--- src/rtl/jtag_tx_register.sv ---
// JTAG read-back data register: one-entry holding buffer fed by a valid/ready producer,
// captured with status bits into a DR-length shift register and scanned out LSB-first on TDO.
module jtag_tx_register #(
  parameter int unsigned DATA_WIDTH = 16
) (
  input  logic                  RESET,
  input  logic                  CLOCK_DR,
  input  logic                  CAPTURE_DR,
  input  logic                  SHIFT_DR,
  input  logic                  UPDATE_DR,
  input  logic                  TDI,
  input  logic [DATA_WIDTH-1:0] DATA_IN,
  input  logic                  DATA_VALID,
  output logic                  DATA_READY,
  output logic                  TDO,
  output logic                  CAPTURED,
  output logic                  OVERFLOW
);

  localparam int unsigned ScanLen = DATA_WIDTH + 3;
  localparam int unsigned CntW    = $clog2(DATA_WIDTH + 4);
  localparam logic [CntW-1:0] CntMax = CntW'(ScanLen);

  // Posedge-domain state
  logic [ScanLen-1:0]    shift_reg_q, shift_reg_d;
  logic [DATA_WIDTH-1:0] hold_data_q, hold_data_d;
  logic                  hold_full_q, hold_full_d;
  logic                  ovf_q, ovf_d;
  logic [CntW-1:0]       bit_cnt_q, bit_cnt_d;
  logic                  captured_q, captured_d;
  logic                  arm_p_q, arm_p_d;
  logic                  short_clr_q, short_clr_d;

  // Negedge-domain state (UPDATE_DR path)
  logic                  arm_n_q;
  logic                  short_set_q;

  // armed and short_err are each split into a posedge half and a negedge half so every
  // flop has a single driver; the XOR of the pair is the logical flag.
  logic armed;
  logic short_err;

  assign armed     = arm_p_q ^ arm_n_q;
  assign short_err = short_set_q ^ short_clr_q;

  always_comb begin
    shift_reg_d = shift_reg_q;
    hold_data_d = hold_data_q;
    hold_full_d = hold_full_q;
    ovf_d       = ovf_q;
    bit_cnt_d   = bit_cnt_q;
    arm_p_d     = arm_p_q;
    short_clr_d = short_clr_q;
    captured_d  = CAPTURE_DR & hold_full_q;

    if (CAPTURE_DR) begin
      shift_reg_d = {hold_data_q, short_err, ovf_q, hold_full_q};
      hold_full_d = 1'b0;
      ovf_d       = 1'b0;
      bit_cnt_d   = '0;
      short_clr_d = short_set_q;
      arm_p_d     = arm_n_q ^ hold_full_q;
    end else if (SHIFT_DR) begin
      shift_reg_d = {TDI, shift_reg_q[ScanLen-1:1]};
      if (bit_cnt_q != CntMax) begin
        bit_cnt_d = bit_cnt_q + CntW'(1);
      end
    end

    // Producer side is evaluated after capture so that accept/drop override the clears.
    if (DATA_VALID) begin
      if (hold_full_q) begin
        ovf_d = 1'b1;
      end else begin
        hold_data_d = DATA_IN;
        hold_full_d = 1'b1;
      end
    end
  end

  always_ff @(posedge CLOCK_DR or negedge RESET) begin
    if (!RESET) begin
      shift_reg_q <= '0;
      hold_data_q <= '0;
      hold_full_q <= 1'b0;
      ovf_q       <= 1'b0;
      bit_cnt_q   <= '0;
      captured_q  <= 1'b0;
      arm_p_q     <= 1'b0;
      short_clr_q <= 1'b0;
    end else begin
      shift_reg_q <= shift_reg_d;
      hold_data_q <= hold_data_d;
      hold_full_q <= hold_full_d;
      ovf_q       <= ovf_d;
      bit_cnt_q   <= bit_cnt_d;
      captured_q  <= captured_d;
      arm_p_q     <= arm_p_d;
      short_clr_q <= short_clr_d;
    end
  end

  always_ff @(negedge CLOCK_DR or negedge RESET) begin
    if (!RESET) begin
      arm_n_q     <= 1'b0;
      short_set_q <= 1'b0;
    end else if (UPDATE_DR) begin
      if (armed && (bit_cnt_q != CntMax)) begin
        short_set_q <= ~short_clr_q;
      end
      arm_n_q <= arm_p_q;
    end
  end

  assign DATA_READY = ~hold_full_q;
  assign TDO        = shift_reg_q[0];
  assign CAPTURED   = captured_q;
  assign OVERFLOW   = ovf_q;

endmodule

--- config.mk ---
export PLATFORM = asap7
export DESIGN_NAME = jtag_tx_register
export DESIGN_NICKNAME = d
export VERILOG_FILES = /design/src/rtl/jtag_tx_register.sv
export SDC_FILE = /design/constraint.sdc
export NUM_CORES = 1
export LEC_CHECK = 0
export ABC_AREA = 1
export ABC_CLOCK_PERIOD_IN_PS = 320
export BUFFER_PORTS_ARGS = -buffer_cell BUFx3_ASAP7_75t_R
export CAP_MARGIN = 20
export CORE_MARGIN = 2
export CORE_UTILIZATION = 60
export CORNER = WC
export CTS_BUF_LIST = BUFx4_ASAP7_75t_R BUFx8_ASAP7_75t_R
export DETAILED_ROUTE_END_ITERATION = 7
export PLACE_DENSITY = 0.83
export SKIP_LAST_GASP = 1
export SYNTH_ARGS = -nofsm -noshare
export SYNTH_HDL_FRONTEND = slang
export SYNTH_SLANG_ARGS = --single-unit
--- constraint.sdc ---
# times in ps, capacitances in fF
create_clock -name CLOCK_DR -period 320 [get_ports CLOCK_DR]
set_input_delay 64 -clock CLOCK_DR [delete_from_list [all_inputs] [get_ports CLOCK_DR]]
set_output_delay 64 -clock CLOCK_DR [all_outputs]
set_load 2 [all_outputs]
--- asap7_excerpts/config.mk ---
# Some lines of asap7/config.mk
# The design's config.mk overrides what is set with ?=.
export DONT_USE_CELLS          = *x1p*_ASAP7* *xp*_ASAP7*
export DONT_USE_CELLS          += SDF* ICG*
export MIN_ROUTING_LAYER       ?= M2
export MIN_CLK_ROUTING_LAYER   ?= M4
export MAX_ROUTING_LAYER       ?= M7
--- asap7_excerpts/tech.lef ---
# Some lines of asap7/lef/asap7_tech_1x_201209.lef
LAYER M1
  TYPE ROUTING ;
  DIRECTION VERTICAL ;
  PITCH 0.036 ;
  WIDTH 0.018 ;
END M1
LAYER M2
  TYPE ROUTING ;
  DIRECTION HORIZONTAL ;
  WIDTH 0.018 ;
  PITCH 0.045 0.036 ;
END M2
LAYER M3
  TYPE ROUTING ;
  DIRECTION VERTICAL ;
  PITCH 0.036 ;
  WIDTH 0.018 ;
END M3
LAYER M4
  TYPE ROUTING ;
  DIRECTION HORIZONTAL ;
  PITCH 0.048 ;
  WIDTH 0.024 ;
END M4
LAYER M5
  TYPE ROUTING ;
  DIRECTION VERTICAL ;
  PITCH 0.048 ;
  WIDTH 0.024 ;
END M5
LAYER M6
  TYPE ROUTING ;
  DIRECTION HORIZONTAL ;
  PITCH 0.064 ;
  WIDTH 0.032 ;
END M6
LAYER M7
  TYPE ROUTING ;
  DIRECTION VERTICAL ;
  PITCH 0.064 ;
  WIDTH 0.032 ;
  TYPE ROUTING ;
  DIRECTION VERTICAL ;
END M7
# Some lines of asap7/lef/asap7sc7p5t_28_R_1x_220121a.lef
SITE asap7sc7p5t
  CLASS CORE ;
  SIZE 0.054 BY 0.270 ;
END asap7sc7p5t
--- asap7_excerpts/setRC.tcl ---
# Some lines of asap7/setRC.tcl
# Resistance in kohm and capacitance in fF, per um of wire. Final timing uses extracted values instead.
set_layer_rc -layer M2 -resistance 4.62311E-02 -capacitance 1.84542E-01
set_layer_rc -layer M3 -resistance 3.63251E-02 -capacitance 1.53955E-01
set_layer_rc -layer M4 -resistance 2.03083E-02 -capacitance 1.89434E-01
set_layer_rc -layer M5 -resistance 1.93005E-02 -capacitance 1.71593E-01
set_layer_rc -layer M6 -resistance 1.18619E-02 -capacitance 1.76146E-01
set_layer_rc -layer M7 -resistance 1.25311E-02 -capacitance 1.47030E-01
set_wire_rc -signal -resistance 3.23151E-02 -capacitance 1.73323E-01
set_wire_rc -clock -resistance 5.13971E-02 -capacitance 1.44549E-01
--- asap7_excerpts/cells.lib ---
/* Excerpt of the cell library that the flow read, with its values unchanged. It holds, for a
   selection of cell families, the type with the most total area after synthesis of the first run.
   All files have the units and conditions of the first. Everything else is left out. */
/* asap7/lib/NLDM/asap7sc7p5t_AO_RVT_SS_nldm_211120.lib.gz */
library (asap7sc7p5t_AO_RVT_SS_nldm_211120) {
  delay_model : table_lookup;
  capacitive_load_unit (1,ff);
  leakage_power_unit : "1pW";
  time_unit : "1ps";
  voltage_unit : "1V";
  input_threshold_pct_fall : 50;
  input_threshold_pct_rise : 50;
  nom_temperature : 100;
  nom_voltage : 0.63;
  output_threshold_pct_fall : 50;
  output_threshold_pct_rise : 50;
  slew_lower_threshold_pct_fall : 10;
  slew_lower_threshold_pct_rise : 10;
  slew_upper_threshold_pct_fall : 90;
  slew_upper_threshold_pct_rise : 90;
  operating_conditions (PVT_0P63V_100C) {
    process : 1;
    temperature : 100;
    voltage : 0.63;
  }
  cell (AO221x1_ASAP7_75t_R) {
    area : 0.1458;
    leakage_power () {
      value : 1552.65;
    }
    pin (Y) {
      direction : output;
      function : "(A1 * A2) + (B1 * B2) + (C)";
    }
    pin (A1) {
      direction : input;
      capacitance : 0.437155;
    }
    pin (A2) {
      direction : input;
      capacitance : 0.404668;
    }
    pin (B1) {
      direction : input;
      capacitance : 0.483656;
    }
    pin (B2) {
      direction : input;
      capacitance : 0.451061;
    }
    pin (C) {
      direction : input;
      capacitance : 0.447895;
    }
  }
}
/* asap7/lib/NLDM/asap7sc7p5t_SEQ_RVT_SS_nldm_220123.lib */
library (asap7sc7p5t_SEQ_RVT_SS_nldm_220123) {
  cell (DFFASRHQNx1_ASAP7_75t_R) {
    area : 0.37908;
    leakage_power () {
      value : 4004.39;
    }
    pin (QN) {
      direction : output;
      function : "IQN";
    }
    pin (CLK) {
      direction : input;
      capacitance : 0.433982;
    }
    pin (D) {
      direction : input;
      capacitance : 0.527811;
    }
    pin (RESETN) {
      direction : input;
      capacitance : 0.704025;
    }
    pin (SETN) {
      direction : input;
      capacitance : 1.02641;
    }
    ff (IQN,IQNN) {
      clear : "!SETN";
      clocked_on : "CLK";
      next_state : "!D";
      preset : "!RESETN";
    }
  }
}
/* asap7/lib/NLDM/asap7sc7p5t_SIMPLE_RVT_SS_nldm_211120.lib.gz */
library (asap7sc7p5t_SIMPLE_RVT_SS_nldm_211120) {
  cell (NOR2x1_ASAP7_75t_R) {
    area : 0.08748;
    leakage_power () {
      value : 1352.53;
    }
    pin (Y) {
      direction : output;
      function : "(!A * !B)";
    }
    pin (A) {
      direction : input;
      capacitance : 0.940205;
    }
    pin (B) {
      direction : input;
      capacitance : 0.955654;
    }
  }
}
## Yosys cells after proc, flatten, opt, wreduce, memory -nomap -nowiden

Index checks and enable logic that the tools add are counted.

| word-level totals | value |
|---|---|
| register bits after elaboration | 47 |
| latch bits | 0 |
| memory bits (writable) | 0 |
| ROM bits | 0 |
| bits of input ports | 23 |
| output and inout port bits | 4 |
| logic and storage cells | 35 |
| memories kept | 0 |

| cells by class | value |
|---|---|
| add/subtract/negate cells | 1 |
| multiply operators | 0 |
| divide/modulo/power cells | 0 |
| order comparisons | 0 |
| eq/ne operators | 1 |
| shifts and indexed selects | 0 |
| multiplexer cells | 11 |
| bitwise gates (word level) | 6 |
| reductions and logical operators | 6 |

Operator list:

| operator | count |
|---|---|
| 19-bit 2-to-1 mux | 2 |
| 5-bit 2-to-1 mux | 3 |
| 1-bit 2-to-1 mux | 6 |
| 2-bit AND reduction | 3 |
| 5-bit by 1-bit adder with 5-bit output (second input constant) | 1 |
| 5-bit inequality test (second input constant) | 1 |
| 2-bit nonzero test | 2 |
| 1-bit bitwise XOR | 3 |
| 1-bit inverter | 2 |
| 1-bit bitwise AND | 1 |
| 1-bit logical AND | 1 |

## Logic depth before layout (Yosys ltp)

Gate-level depths: netlist of the first run.

| logic depth | value |
|---|---|
| depth in word-level cells | 4 |
| gate-level depth with buffers | 6 |
| mapped depth without buffers | 6 |

## Use of the excerpt's cells after synthesis of the first run

Cells by type:

| cell type | count | total area (µm²) |
|---|---|---|
| DFFASRHQNx1 | 47 | 17.817 |
| NOR2x1 | 37 | 3.237 |
| AO221x1 | 18 | 2.624 |
| types not in the excerpt (28) | 95 | 8.325 |
| all cells | 197 | 32.003 |

==> impl_metrics.tcl, run 1 <==
set metrics [dict create \
    synth_common_cells "DFFASRHQNx1 (47), NOR2x1 (37), INVx1 (31), AO21x1 (19), AO221x1 (18)" \
    violations "setup timing" \
    endpoint_kind "flop" \
    multi_input_area_um2 11.7 \
    die_area_um2 128 \
    nFillCells 238 \
    totalWireLength_um 569 \
    leakagePower_nw 356 \
    finalInstanceArea_um2 40.9 \
    finalHoldViolCount 0 \
    power_per_cell_area_nw_per_um2 8130 \
    arrival_ps 340 \
    core_um2 50.8 \
    clock_path_buffers 2 \
    htreeDepth 2 \
    tritoncts "done" \
    yosys.area.top_type "DFFASRHQNx1" \
    io_buffers 26 \
    hp-class "in2reg" \
    ys_seq_area_frac 0.557 \
    status "finished, violations left" \
    p_int_uw 223 \
    path_max_fanout 2 \
    synthSimpleGateAreaFrac 0.156 \
    power_frac_seq 0.496 \
    worst_ir_drop_vdd_v 0.00242 \
    finalSetupViolCount 9 \
    fin_ws_ps -97.5 \
    worstPathRequired_ps 243 \
    slew_headroom 0.308 \
    cts-buffers-inserted 5 \
    io_pins 27 \
    grt_setup_unrepaired "yes" \
    netlist_instances 197 \
    synth_cell_types 31 \
    slew_viol_final 0 \
    grt_pass1_vias 1933 \
    num_vias 2151 \
    antenna_cells 0 \
    die_h_um 11.3 \
    clk_latency_ps 112 \
    drtPass1Iterations 4 \
    pwr-share-clk 0.215 \
    skew_ps 34.2 \
    grt_max_degree 34 \
    avgSynthCellArea_um2 0.162 \
    fin_total_pwr_uw 333 \
    drive_above_1_share 0.316 \
    synth_comb_area_leader "compound AO/OA/AOI/OAI gates" \
    synth.most_common_cell "DFFASRHQNx1" \
    worstSetupPathType "reg2reg" \
    synth_top_area_share 0.557 \
    clkSinkCount 47 \
    grt_pass1_wl_um 914 \
    preCtsSetupSlack_ps -124 \
    pwr-share-comb 0.289 \
    p_switching_uw 109 \
    yosysWarningCount 1 \
    drtAntennaViolNets 0 \
    cts_root_buffer "BUFx4" \
    ys_seq_elements 47 \
    hpwl_um 396 \
    synth_compound_area_frac 0.195 \
    place_area_um2 38.1 \
    synthAdderAreaFrac 0 \
    path_clk_slew_ps 41 \
    wl_per_cell_um 1.56 \
    tightest_slew_ps 222 \
    initial_core_util 0.630 \
    num_rows 26 \
    synth_xor_area_frac 0.0100 \
    regArea_um2 17.8 \
    drv_cap 0 \
    drt-initial-drc-count 81 \
    hold_slack_ps 3.16 \
    gp_congestion 0.561 \
    startpoint_type "flop" \
    yosys-top-cells-area "DFFASRHQNx1 (56%), NOR2x1 (10%), AO221x1 (8.2%)" \
    die_w_um 11.3 \
    ys_async_sr_fraction 1.00 \
    ys.flop_type "DFFASRHQNx1" \
    grt_usage 0.0563 \
    viasPerCell 5.89 \
    gr-total-overflow 0 \
    swShare 0.328 \
    final_util 0.805 \
    layout.nets 335 \
    drc 0 \
    area_growth_syn_to_layout_pct 27.8 \
    syn-cell-area_um2 32.0 \
]
## path summary, 6_finish.rpt
path	from	to	slack, ps	cells after the start
setup / recovery	bit_cnt_q[1]	short_set_q	-98	6
max in group asynchronous	RESET	arm_n_q	177	2
min in group asynchronous	RESET	CAPTURED	30	3
setup reg to reg	bit_cnt_q[1]	short_set_q	-98	6
hold reg to reg	shift_reg_q[14]	shift_reg_q[13]	104	2
hold / removal	DATA_IN[6]	hold_data_q[6]	3	2
## cells by family after synthesis
family | after synthesis
AO/OA/AOI/OAI | 53
AND/OR/NAND/NOR | 52
flip-flops | 47
XOR/XNOR | 2
buffers and inverters | 42
other | 1
## flip-flops by register name, summed over array words and instances, names as in the netlist
register,flops
arm_p_q,1
hold_data_q,16
short_clr_q,1
hold_full_q,1
shift_reg_q,19
bit_cnt_q,5
CAPTURED,1
short_set_q,1
OVERFLOW,1
arm_n_q,1
## metrics by stage
step,TNS (ps),cells
floorplan,-318,243
global placement,-311,330
detailed placement,-327,330
CTS,-360,346
global route,-437,365
finish,-388,365
## critical path, cell delays in order (launching register included)
cell,delay (ps)
DFFASRHQNx1,114
NOR2x2,30
NAND2x2,19
INVx2,19
NAND2x2,17
AO21x2,43
NAND2x2,15
## cell type report
class                      instances  share of cell area
multi-input combinational        107               0.285
inverter                          33              0.0385
clock buffer                       5              0.0125
tie                               47              0.0502
tap                               52              0.0371
timing repair buffer              69               0.134
clock inverter                     5             0.00748
sequential                        47               0.435
## per-layer routing
metal | GRT usage | routed length [um] | vias to the layer above
M1 | - | - | 827
M2 | 0.117 | 191 | 1164
M3 | 0.109 | 283 | 141
M4 | 0.0282 | 73 | 19
M5 | 0.0218 | 21 | 0
M6 | 0 | 0 | 0
M7 | 0 | 0 | -
## power by group through the flow
stage | Sequential (mW) | Combinational (mW) | Clock (mW)
final | 0.165 | 0.0961 | 0.0716
after global routing | 0.166 | 0.101 | 0.0765
after CTS | 0.165 | 0.0918 | 0.0717
after detailed placement | 0.168 | 0.0887 | 0.00162
after global placement | 0.167 | 0.0872 | 0.00162
after floorplan | 0.169 | 0.0677 | 0.00162
## timing repair
item,in CTS,in global routing
setup endpoints to repair,6,10
setup buffers,5,7
hold buffers,2,14
gates resized for setup,4,4
hold endpoints to repair,12,14
pin swaps,3,6
## placed cells by master, fill, tap and decap left out, drive strengths merged
| cell type | n |
|---|---|
| DFFASRHQN | 47 |
| OR3 | 1 |
| NAND2 | 5 |
| XOR2 | 2 |
| AO221 | 18 |
| TIEHI | 47 |
| NOR2 | 40 |
| OA211 | 1 |
| AND4 | 1 |
| INV | 38 |
| AND2 | 3 |
| AOI211 | 1 |
| OR2 | 1 |
| OA21 | 1 |
| BUF | 74 |
| AO22 | 1 |
| AO21 | 20 |
| NAND3 | 1 |
| AOI22 | 1 |
| AOI21 | 5 |
| OAI21 | 5 |
Power figures use the tool's default switching activity.
==> inputs of run 2 (changes only) <==
--- a/config.mk
+++ b/config.mk
@@ -10,11 +10,11 @@
 export BUFFER_PORTS_ARGS = -buffer_cell BUFx3_ASAP7_75t_R
 export CAP_MARGIN = 20
 export CORE_MARGIN = 2
-export CORE_UTILIZATION = 60
+export CORE_UTILIZATION = 58
 export CORNER = WC
-export CTS_BUF_LIST = BUFx4_ASAP7_75t_R BUFx8_ASAP7_75t_R
+export CTS_BUF_LIST = BUFx16f_ASAP7_75t_R
 export DETAILED_ROUTE_END_ITERATION = 7
-export PLACE_DENSITY = 0.83
+export PLACE_DENSITY = 0.81
 export SKIP_LAST_GASP = 1
 export SYNTH_ARGS = -nofsm -noshare
 export SYNTH_HDL_FRONTEND = slang
==> impl_metrics.tcl, run 2 (synthesis gave the netlist of run 1 again) <==
set metrics [dict create \
    status "finished, violations left" \
    violations "setup timing" \
    power_per_cell_area_nw_per_um2 9830 \
    die_h_um 11.4 \
    drc 0 \
    area_growth_syn_to_layout_pct 25.7 \
    cts_root_buffer "BUFx16f" \
    worstPathRequired_ps 200 \
    grt_setup_unrepaired "yes" \
    hold_slack_ps 24.9 \
    num_vias 2054 \
    worst_ir_drop_vdd_v 0.00369 \
    drt-initial-drc-count 82 \
    finalInstanceArea_um2 40.2 \
    drtPass1Iterations 4 \
    slowest_stage "DFFASRHQNx1" \
    hp-class "in2async" \
    num_rows 26 \
    hpwl_um 403 \
    arrival_ps 301 \
    gp_congestion 0.564 \
    max_stage_delay_ps 106 \
    endpoint_kind "flop" \
    tritoncts "done" \
    drive_above_1_share 0.256 \
    path_common_cell "NAND2x2" \
    fin_total_pwr_uw 396 \
    htreeDepth 2 \
    grt_pass1_vias 1924 \
    grt_max_degree 42 \
    wl_per_cell_um 1.62 \
    drv_cap 0 \
    worstSetupPathType "reg2reg" \
    layout.nets 311 \
    fin_ws_ps -101 \
    clkSinkCount 47 \
    largest_register_ff_count 19 \
    final_util 0.780 \
    skew_ps 22.5 \
    clock_path_buffers 2 \
    io_pins 27 \
    die_area_um2 131 \
    slew_headroom 0.407 \
    totalWireLength_um 551 \
    io_buffers 26 \
    layout_common_cells "DFFASRHQNx1 (47), TIEHIx1 (47), NOR2x1 (36)" \
    gr-total-overflow 0 \
    grt_usage 0.0522 \
    clk_latency_ps 75 \
    slew_viol_final 0 \
    antenna_cells 0 \
    path_clk_slew_ps 16 \
    largestRegisters "shift_reg_q: 19 flops, hold_data_q: 16 flops, bit_cnt_q: 5 flops" \
    core_um2 51.6 \
    die_w_um 11.4 \
    crit_chain "NOR2x2, NAND2x2, INVx2, NAND2x2, AO21x2, NAND2x2" \
    viasPerCell 6.02 \
    tightest_slew_ps 190 \
    place_area_um2 38.0 \
    timing.rr.start "bit_cnt_q[1]" \
    cts-buffers-inserted 5 \
    grt_pass1_wl_um 907 \
    finalHoldViolCount 0 \
    leakagePower_nw 355 \
    startpoint_type "flop" \
    top_register "shift_reg_q" \
    drtAntennaViolNets 0 \
    initial_core_util 0.621 \
    crit_start "bit_cnt_q[1]" \
    path_max_fanout 2 \
    finalSetupViolCount 5 \
]
## run 2: cell types whose count changed in the layout (fill, tap and decap cells not counted), sizes merged
cell,before,now
BUF,74,50
## run 2: cell type report
cell class | instances | area [um2]
Tap cell | 52 | 1.52
Clock inverter | 5 | 0.233
Timing Repair Buffer | 45 | 3.75
Inverter | 33 | 1.59
Sequential cell | 47 | 17.8
Fill cell | 256 | 11.3
Clock buffer | 5 | 1.60
Tie cell | 47 | 2.06
Multi-Input combinational cell | 107 | 11.7
## run 2: layer usage
layer  global-route usage  vias up  wire length (um)
M7                      0        -                 0
M4                 0.0224       22                74
M2                  0.116     1098               194
M3                 0.0985      155               264
M1                      -      779                 -
M5                 0.0199        0                18
M6                      0        0                 0
## run 2: worst paths after layout
kind                       slack, ps  cells past startpoint               to
max                             -101                      6      short_set_q
min reg2reg                      107                      2  shift_reg_q[12]
min                               25                      2      short_clr_q
max reg2reg                     -101                      6      short_set_q
min in group CLOCK_DR             37                      2   hold_data_q[0]
max in group asynchronous        137                      2      short_set_q
## run 2: metrics by stage
stage | TNS (ps) | instances | worst slack [ps]
2_1_floorplan | -318 | 243 | -137
6_report | -339 | 341 | -101
3_3_place_gp | -312 | 329 | -118
5_1_grt | -387 | 341 | -104
3_5_place_dp | -320 | 329 | -121
4_1_cts | -345 | 339 | -102
## run 2: critical path, delay by kind of cell, from the launching register on
kind            cells  cell delay, ps
flops               1             106
simple gates        4              79
compound gates      1              41
buf+inv             1              18
## run 2: power by group
| group | total (mW) | switching (mW) | internal [mW] |
|---|---|---|---|
| clock | 0.137 | 0.0508 | 0.0866 |
| combinational | 0.0914 | 0.0442 | 0.0470 |
| sequential | 0.167 | 0.0176 | 0.149 |
| total | 0.396 | 0.113 | 0.283 |
## run 2: timing repair
| action | CTS | global route |
|---|---|---|
| gates cloned | 0 | 0 |
| gates resized for setup | 2 | 7 |
| hold buffers | 0 | 1 |
| pin swaps | 3 | 5 |
| endpoints found under the hold margin | 0 | 1 |
| setup buffers | 1 | 2 |
| endpoints found under the setup margin | 5 | 9 |
==> inputs of run 3 (changes only) <==
--- a/config.mk
+++ b/config.mk
@@ -7,14 +7,14 @@
 export LEC_CHECK = 0
 export ABC_AREA = 1
 export ABC_CLOCK_PERIOD_IN_PS = 320
-export BUFFER_PORTS_ARGS = -buffer_cell BUFx3_ASAP7_75t_R
 export CAP_MARGIN = 20
 export CORE_MARGIN = 2
-export CORE_UTILIZATION = 58
+export CORE_UTILIZATION = 62
 export CORNER = WC
 export CTS_BUF_LIST = BUFx16f_ASAP7_75t_R
 export DETAILED_ROUTE_END_ITERATION = 7
-export PLACE_DENSITY = 0.81
+export DONT_BUFFER_PORTS = 1
+export PLACE_DENSITY = 0.8
 export SKIP_LAST_GASP = 1
 export SYNTH_ARGS = -nofsm -noshare
 export SYNTH_HDL_FRONTEND = slang
==> impl_metrics.tcl, run 3 (synthesis gave the netlist of run 1 again) <==
set metrics [dict create \
    use_m2 0.111 \
    final_util 0.767 \
    area_growth_syn_to_layout_pct 19.9 \
    clkSinkCount 47 \
    die_w_um 11.2 \
    dr_wl_m4_um 60 \
    dpl.cell_count 302 \
    grtUsagem3 0.104 \
    skew_ps 23.4 \
    layout_common_cells "DFFASRHQNx1 (47), TIEHIx1 (47), NOR2x1 (37)" \
    crit_chain "NOR2x2, NAND2x2, INVx2, NAND2x2, AO21x2, NAND2x2" \
    drtAntennaViolNets 0 \
    cts-buffers-inserted 5 \
    layout.nets 287 \
    finalHoldViolCount 0 \
    path_common_cell "NAND2x2" \
    instances_no_fill 317 \
    drt-m2-wl_um 188 \
    slew_viol_final 0 \
    grt_max_degree 46 \
    drc 0 \
    critPathTopFamily "flip-flops" \
    startpoint_type "flop" \
    grt_usage 0.0534 \
    grt_pass1_wl_um 857 \
    die_h_um 11.2 \
    endpoint_kind "flop" \
    clock_path_buffers 2 \
    critPathBufInv 1 \
    use_m4 0.0268 \
    io_buffers 0 \
    arrival_ps 301 \
    totalWireLength_um 527 \
    clk_latency_ps 76 \
    drt-initial-drc-count 80 \
    path_clk_slew_ps 17 \
    grt_pass1_vias 1782 \
    io_pins 27 \
    fin_ws_ps -97.2 \
    initial_core_util 0.640 \
    tritoncts "done" \
    drv_cap 0 \
    antenna_cells 0 \
    htreeDepth 2 \
    drtPass1Iterations 4 \
    grt_setup_unrepaired "yes" \
    viasPerCell 6.04 \
    cts_root_buffer "BUFx16f" \
    top_register "shift_reg_q" \
    power_per_cell_area_nw_per_um2 10400 \
    gp_congestion 0.536 \
    worstPathRequired_ps 203 \
    largestRegisters "shift_reg_q: 19 flops, hold_data_q: 16 flops, bit_cnt_q: 5 flops" \
    finalSetupViolCount 5 \
    top_usage_layer "M2" \
    hp-class "in2async" \
    hpwl_um 372 \
    wl_per_cell_um 1.66 \
    max_stage_delay_ps 106 \
    worst_ir_drop_vdd_v 0.00302 \
    wl_m3_um 253 \
    slowest_stage "DFFASRHQNx1" \
    core_um2 50.0 \
    path_max_fanout 2 \
    worstSetupPathType "reg2reg" \
    die_area_um2 125 \
    violations "setup timing" \
    largest_register_ff_count 19 \
    num_vias 1914 \
    slew_headroom 0.614 \
    num_rows 26 \
    tightest_slew_ps 124 \
    leakagePower_nw 318 \
    gr-total-overflow 0 \
    status "finished, violations left" \
    drive_above_1_share 0.189 \
    fin_tns_setup_ps -330 \
]
run 3: worst reg2reg max path, delay by kind of cell, from the launching register on:
family | cells | stage delay, ps
AND/OR/NAND/NOR | 4 | 78
flip-flops | 1 | 106
AO/OA/AOI/OAI | 1 | 42
buffers and inverters | 1 | 18
run 3: through the flow:
stage / area [um2] / hold slack [ps] / power [mW] / setup WS, ps
3_5_place_dp: 35.6 / 37.4 / 0.248 / -116
6_report: 38.4 / 7.79 / 0.398 / -97.2
3_3_place_gp: 35.6 / 37.5 / 0.246 / -113
4_1_cts: 38.2 / 12.6 / 0.397 / -98.2
2_1_floorplan: 34.0 / 35.8 / 0.238 / -137
5_1_grt: 38.4 / 10.5 / 0.410 / -107
run 3: cell type report:
type	count	area, um2
clock inverter	5	0.583
sequential	47	17.8
multi-input combinational	107	11.6
clock buffer	5	1.60
inverter	33	1.57
tap	52	1.52
tie	47	2.06
timing repair buffer	21	1.62
fill	235	11.7
run 3: repair_timing:
| item | in CTS | in global routing |
|---|---|---|
| endpoints found under the setup margin | 5 | 8 |
| pin swaps | 2 | 1 |
| setup buffers | 2 | 2 |
| hold buffers | 2 | 0 |
| hold endpoints to repair | 46 | 0 |
run 3: per-layer routing:
| layer | share of wire | up-vias |
|---|---|---|
| M7 | 0 | - |
| M5 | 0.047 | 0 |
| M6 | 0 | 0 |
| M2 | 0.36 | 1050 |
| M1 | - | 731 |
| M3 | 0.48 | 112 |
| M4 | 0.11 | 21 |
run 3: final timing paths:
kind / start / to / slack (ps) / cells past startpoint
setup reg to reg: bit_cnt_q[0] / short_set_q / -97 / 6
max in group asynchronous: RESET / arm_n_q / 186 / 0
setup / recovery: bit_cnt_q[0] / short_set_q / -97 / 6
hold reg to reg: shift_reg_q[12] / shift_reg_q[11] / 103 / 2
min in group CLOCK_DR: DATA_IN[3] / hold_data_q[3] / 12 / 1
hold / removal: RESET / hold_full_q / 8 / 1
run 3: power breakdown:
group          total [mW]  internal [mW]  switching [mW]
registers           0.167          0.149          0.0176
logic              0.0861         0.0431          0.0428
clock network       0.146         0.0897          0.0559
total               0.398          0.282           0.116
